--- src/rtl/hrm_wait_pkg.sv ---
// -----------------------------------------------------------------------------
// hrm_wait_pkg
// Shared definitions for the wait_queue block and its FIFO.
//   - state_t     : controller state encoding
//   - DEF_WIDTH   : default delay-operand width
//   - DEF_DEPTH   : default FIFO depth (power of 2, 2..16)
//   - ARM_TIMEOUT : cycles of wait_busy=0 tolerated in ARM before retiring
// -----------------------------------------------------------------------------
package hrm_wait_pkg;

   localparam int DEF_WIDTH   = 8;
   localparam int DEF_DEPTH   = 4;
   localparam int ARM_TIMEOUT = 2;

   typedef enum logic [2:0] {
      ST_IDLE,
      ST_ISSUE,
      ST_ARM,
      ST_RUN,
      ST_RETIRE
   } state_t;

endpackage

--- src/rtl/wait_fifo.sv ---
// -----------------------------------------------------------------------------
// wait_fifo
// Synchronous FIFO holding delay operands for wait_queue.
// Ports:
//   clk, rst        : clock, asynchronous active-high reset
//   push, push_data : enqueue request and operand (dropped when full unless
//                     a pop happens in the same cycle)
//   pop             : dequeue request (ignored when empty)
//   head            : operand at the read pointer
//   full, empty     : occupancy flags
//   level           : current entry count (0..DEPTH)
// -----------------------------------------------------------------------------
module wait_fifo
   import hrm_wait_pkg::*;
#(
   parameter int DEPTH = DEF_DEPTH,
   parameter int WIDTH = DEF_WIDTH
) (
   input  logic                     clk,
   input  logic                     rst,
   input  logic                     push,
   input  logic [WIDTH-1:0]         push_data,
   input  logic                     pop,
   output logic [WIDTH-1:0]         head,
   output logic                     full,
   output logic                     empty,
   output logic [$clog2(DEPTH):0]   level
);

   localparam int AW = $clog2(DEPTH);
   localparam int LW = AW + 1;

   logic [WIDTH-1:0] mem [DEPTH];
   logic [AW-1:0]    wr_ptr;
   logic [AW-1:0]    rd_ptr;
   logic [LW-1:0]    count;
   logic             do_push;
   logic             do_pop;

   assign do_pop  = pop && !empty;
   // A simultaneous pop frees a slot, so a push into a full FIFO still lands.
   assign do_push = push && (!full || do_pop);

   assign full  = (count == LW'(DEPTH));
   assign empty = (count == '0);
   assign level = count;
   assign head  = mem[rd_ptr];

   // NOTE: sequential state uses non-blocking assignments so every register
   // samples pre-edge values regardless of block evaluation order.
   // DEPTH is a power of two, so the pointers wrap modulo DEPTH on overflow.
   always_ff @(posedge clk or posedge rst) begin
      if (rst) begin
         wr_ptr <= '0;
         rd_ptr <= '0;
         count  <= '0;
      end else begin
         if (do_push) wr_ptr <= wr_ptr + AW'(1);
         if (do_pop)  rd_ptr <= rd_ptr + AW'(1);
         case ({do_push, do_pop})
            2'b10:   count <= count + LW'(1);
            2'b01:   count <= count - LW'(1);
            default: count <= count;
         endcase
      end
   end

   // NOTE: storage is deliberately not reset; an entry is only read after it
   // has been written, and leaving the array reset-free lets it map to RAM.
   always_ff @(posedge clk) begin
      if (do_push) mem[wr_ptr] <= push_data;
   end

endmodule

--- src/rtl/wait_queue.sv ---
// -----------------------------------------------------------------------------
// wait_queue
// Queues delay operands and feeds them one at a time to a downstream WAIT
// unit, retiring each entry once the WAIT unit has finished.
// Ports:
//   clk, rst        : clock, asynchronous active-high reset
//   push, push_data : enqueue an operand (dropped when full)
//   full, empty     : FIFO occupancy flags
//   level           : FIFO entry count
//   wait_din        : operand presented to WAIT, stable until the next pop
//   wait_start      : one-cycle start pulse to WAIT
//   wait_busy       : busy indication from WAIT
//   done            : one-cycle pulse per retired entry
//   idle            : controller in IDLE with an empty FIFO
//   retired_cnt     : saturating retired-entry count
// Build option: define WAIT_QUEUE_STATS_EN to enable retired_cnt; otherwise
// it is tied to zero and no counter exists.
// -----------------------------------------------------------------------------
module wait_queue
   import hrm_wait_pkg::*;
#(
   parameter int DEPTH = DEF_DEPTH,
   parameter int WIDTH = DEF_WIDTH
) (
   input  logic                     clk,
   input  logic                     rst,
   input  logic                     push,
   input  logic [WIDTH-1:0]         push_data,
   output logic                     full,
   output logic                     empty,
   output logic [$clog2(DEPTH):0]   level,
   output logic [WIDTH-1:0]         wait_din,
   output logic                     wait_start,
   input  logic                     wait_busy,
   output logic                     done,
   output logic                     idle,
   output logic [15:0]              retired_cnt
);

   state_t           state;
   logic [1:0]       arm_cnt;
   logic [WIDTH-1:0] head;
   logic             pop;

   // Only pop while WAIT is quiet, so a start can never overlap a busy unit.
   assign pop  = (state == ST_IDLE) && !empty && !wait_busy;
   assign idle = (state == ST_IDLE) && empty;

   wait_fifo #(
      .DEPTH (DEPTH),
      .WIDTH (WIDTH)
   ) u_fifo (
      .clk       (clk),
      .rst       (rst),
      .push      (push),
      .push_data (push_data),
      .pop       (pop),
      .head      (head),
      .full      (full),
      .empty     (empty),
      .level     (level)
   );

   always_ff @(posedge clk or posedge rst) begin
      if (rst) begin
         state      <= ST_IDLE;
         arm_cnt    <= '0;
         wait_din   <= '0;
         wait_start <= 1'b0;
         done       <= 1'b0;
      end else begin
         wait_start <= 1'b0;
         done       <= 1'b0;
         case (state)
            ST_IDLE: begin
               if (pop) begin
                  wait_din <= head;
                  // A zero delay needs no WAIT round trip; retire immediately.
                  if (head == '0) begin
                     state <= ST_RETIRE;
                     done  <= 1'b1;
                  end else begin
                     state      <= ST_ISSUE;
                     wait_start <= 1'b1;
                  end
               end
            end
            ST_ISSUE: begin
               state   <= ST_ARM;
               arm_cnt <= '0;
            end
            // WAIT may finish (or never go busy) before we see it; give up
            // after ARM_TIMEOUT quiet cycles.
            ST_ARM: begin
               if (wait_busy) begin
                  state <= ST_RUN;
               end else if (arm_cnt == 2'(ARM_TIMEOUT - 1)) begin
                  state <= ST_RETIRE;
                  done  <= 1'b1;
               end else begin
                  arm_cnt <= arm_cnt + 2'd1;
               end
            end
            ST_RUN: begin
               if (!wait_busy) begin
                  state <= ST_RETIRE;
                  done  <= 1'b1;
               end
            end
            ST_RETIRE: state <= ST_IDLE;
            default:   state <= ST_IDLE;
         endcase
      end
   end

`ifdef WAIT_QUEUE_STATS_EN
   logic [15:0] stat_cnt;

   always_ff @(posedge clk or posedge rst) begin
      if (rst) begin
         stat_cnt <= '0;
      end else if (done && stat_cnt != 16'hFFFF) begin
         stat_cnt <= stat_cnt + 16'd1;
      end
   end

   assign retired_cnt = stat_cnt;
`else
   assign retired_cnt = '0;
`endif

endmodule

--- config.mk ---
export PLATFORM = asap7
export DESIGN_NAME = wait_queue
export DESIGN_NICKNAME = d
export VERILOG_FILES = /design/src/rtl/hrm_wait_pkg.sv /design/src/rtl/wait_fifo.sv /design/src/rtl/wait_queue.sv
export SDC_FILE = /design/constraint.sdc
export NUM_CORES = 1
export LEC_CHECK = 0
export ABC_AREA = 1
export BUFFER_PORTS_ARGS = -buffer_cell BUFx2_ASAP7_75t_R
export CAP_MARGIN = 10
export CORE_MARGIN = 1
export CORE_UTILIZATION = 60
export CORNER = WC
export CTS_CLUSTER_SIZE = 16
export DETAILED_ROUTE_END_ITERATION = 10
export PLACE_DENSITY = 0.83
export SLEW_MARGIN = 5
export SYNTH_ARGS = -nofsm -noshare
export SYNTH_HDL_FRONTEND = slang
export SYNTH_SLANG_ARGS = --single-unit
--- constraint.sdc ---
# times in ps, capacitances in fF
create_clock -name clk -period 1030 [get_ports clk]
set_input_delay 51.5 -clock clk [delete_from_list [all_inputs] [get_ports clk]]
set_output_delay 51.5 -clock clk [all_outputs]
set_load 1 [all_outputs]
==> impl_metrics.tcl <==
set metrics [dict create \
    p_per_area_mw_per_mm2 5984 \
    ant_nets 0 \
    clock_latency_ps 88 \
    first_global_vias 2604 \
    fmax_mhz 1639 \
    postCtsSetupBuffers 0 \
    fp.dieH_um 10.81 \
    wl_per_cell_um 1.547 \
    cts_tree "done" \
    crit_required_ps 1096 \
    layout_commonest_cell "AO21x1" \
    cts_resized 0 \
    synth_seq_cells 54 \
    gp_congestion 0.5410 \
    drcViolationCount 0 \
    dieArea_um2 116.7 \
    crit_path_start_kind "flip-flop" \
    num_rows 32 \
    hold_violations 0 \
    drt_first_pass_iters 2 \
    m2_length_um 281 \
    hold_path_class "in2async" \
    antenna_cells 0 \
    status "complete, no violations" \
    route.m3.wl_um 347 \
    start_util 0.6155 \
    relSlewSlack 0.3144 \
    cts_max_path_buffers 2 \
    grt_pass1_wl_mm 1.195 \
    ys_seq_area_frac 0.3798 \
    postSynthCellCount 350 \
    layout_common_cells "AO21x1, INVx1, NOR2x1, BUFx2, OR3x1" \
    ys_warn_count 1 \
    rsz0062_at_grt "false" \
    ctsRootBufferMaster "BUFx2" \
    syn_area_per_cell_um2 0.1329 \
    max_stage_delay_ps 139 \
    grt-ovfl-total 0 \
    worstSetupPathType "reg2reg" \
    core_area_um2 75.58 \
    synth.distinct_cells 29 \
    cts_sinks 54 \
    cp.arrival_ps 676 \
    clk_pin_slew_ps 75 \
    grt_max_degree 36 \
    skew_ps 10.92 \
    layout.nets 406 \
    dp_cells 450 \
    syn_to_final_growth_pct 6.674 \
    power_uw 297.0 \
    dp_hpwl_um 554.9 \
    rrSetupSlack_ps 420 \
    m4_length_um 53 \
    cp_slowest_cell "AO21x2" \
    path_buf_inv 1 \
    vias 2809 \
    path_delay_family "compound AO/OA/AOI/OAI gates" \
    period_needed_ps 610.1 \
    io_pins 44 \
    synth_area_um2 46.53 \
    drt_iter0_markers 49 \
    leakage_nw 455.6 \
    grtUsageTotal 0.08005 \
    stdcell_count 459 \
    critPathCaptureType "flip-flop" \
    fin_util 0.6566 \
    worstPathCellList "NAND2x2, NOR2x2, NAND3x2, AO21x2, INVx6, AO21x1, NAND2x2" \
    min_period_over_period 0.5923 \
    port_buffers 27 \
    h-tree-depth 2 \
    cts_made_buffers 5 \
    fin_setup_tns_ps 0 \
    viasPerCell 6.120 \
    worst_pin_slew_ps 219.4 \
    finalSetupViolations 0 \
    cpMostUsedCell "NAND2x2" \
    ctsHoldBuffers 0 \
    crit_fanout 35 \
    die_w_um 10.81 \
    drt_wl_total_um 710 \
    maxSlewViolCount 0 \
    drive_above_1_share 0.2329 \
    ir_worst_vdd_mv 1.323 \
    maxCapViolations 0 \
]
-- metrics by stage --
step	hold slack (ps)	area, um2	setup slack [ps]
4_1_cts	0.6214	49.56	424.4
6_report	5.292	49.63	419.9
3_5_place_dp	90.20	48.93	436.1
5_1_grt	7.697	49.63	391.4
2_1_floorplan	72.62	48.10	609.8
3_3_place_gp	90.73	48.93	443.0
-- tightest hold or removal path, delay by kind of cell --
family	cells	cell delay, ps
buffers and inverters	3	105
-- metal layers --
metal  vias up  part of all wire  global-route usage
M2        1506              0.40              0.1878
M1        1150                 -                   -
M7           -                 0                   0
M5           0             0.038             0.02407
M6           0                 0                   0
M4          28             0.075             0.02496
M3         125              0.49              0.1553
-- state kept, by name, summed over array words and instances (netlist names) --
name,cells
arm_cnt,2
state,3
u_fifo.level,3
done,1
u_fifo.mem,32
wait_din,8
wait_start,1
u_fifo.rd_ptr,2
u_fifo.wr_ptr,2
-- layout make-up --
type | instances | area (um2)
tie cells | 38 | 1.662
fillers | 408 | 25.95
flip-flops and latches | 54 | 17.67
well taps | 64 | 1.866
clock inverters | 1 | 0.07290
repair buffers | 30 | 2.187
clock buffers | 7 | 0.5540
multi-input cells | 221 | 23.56
inverters | 44 | 2.056
-- worst paths after layout --
path                                              from                         end  cells after the start
max in group asynchronous                          rst        state[1]$_DFFE_PP0P_                      3
worst min-delay path                               rst     wait_din[5]$_DFFE_PP0P_                      3
worst max register to register    state[0]$_DFFE_PP0P_  u_fifo.mem[3][7]$_DFFE_PP_                      7
worst max-delay path              state[0]$_DFFE_PP0P_  u_fifo.mem[3][7]$_DFFE_PP_                      7
worst min register to register  arm_cnt[1]$_DFFE_PP0P_      arm_cnt[1]$_DFFE_PP0P_                      1
min in group clk                          push_data[7]  u_fifo.mem[1][7]$_DFFE_PP_                      4
-- power breakdown --
group / switching [mW] / internal [mW]
Clock: 0.0149 / 0.00639
Combinational: 0.0922 / 0.0721
Sequential: 0.0213 / 0.0896
Total: 0.128 / 0.168
-- cell usage after synthesis --
master        n  share of area
AO21x1       44          0.083
INVx1        41          0.039
NOR2x1       39          0.073
OR3x1        34          0.064
DFFHQNx1     32           0.20
NAND2x2      31          0.097
OAI21x1      23          0.058
DFFASRHQNx1  22           0.18
BUFx2        18          0.028
NAND2x1      16          0.030
AND2x2        8          0.015
OAI22x1       8          0.025
XOR2x2        5          0.017
BUFx12f       4          0.023
BUFx4f        4          0.010
AOI21x1       2         0.0050
BUFx3         2         0.0038
NAND3x1       2         0.0069
NAND3x2       2          0.013
NOR2x2        2         0.0063
NOR3x1        2         0.0069
OA21x2        2         0.0044
AO21x2        1         0.0022
BUFx6f        1         0.0031
INVx2         1         0.0013
INVx4         1         0.0019
INVx6         1         0.0025
TIEHIx1       1        0.00094
TIELOx1       1        0.00094
-- cells by family after synthesis --
kind of cell	Yosys count	share of synthesized area
xor gates and xnor gates	5	0.01724
AOI/OAI and AO/OA	80	0.1771
buffers and inverters	73	0.1119
DFF	54	0.3798
other	2	0.001880
and+or+nand+nor	136	0.3121
Note: power is estimated with default switching activity, not from simulation.
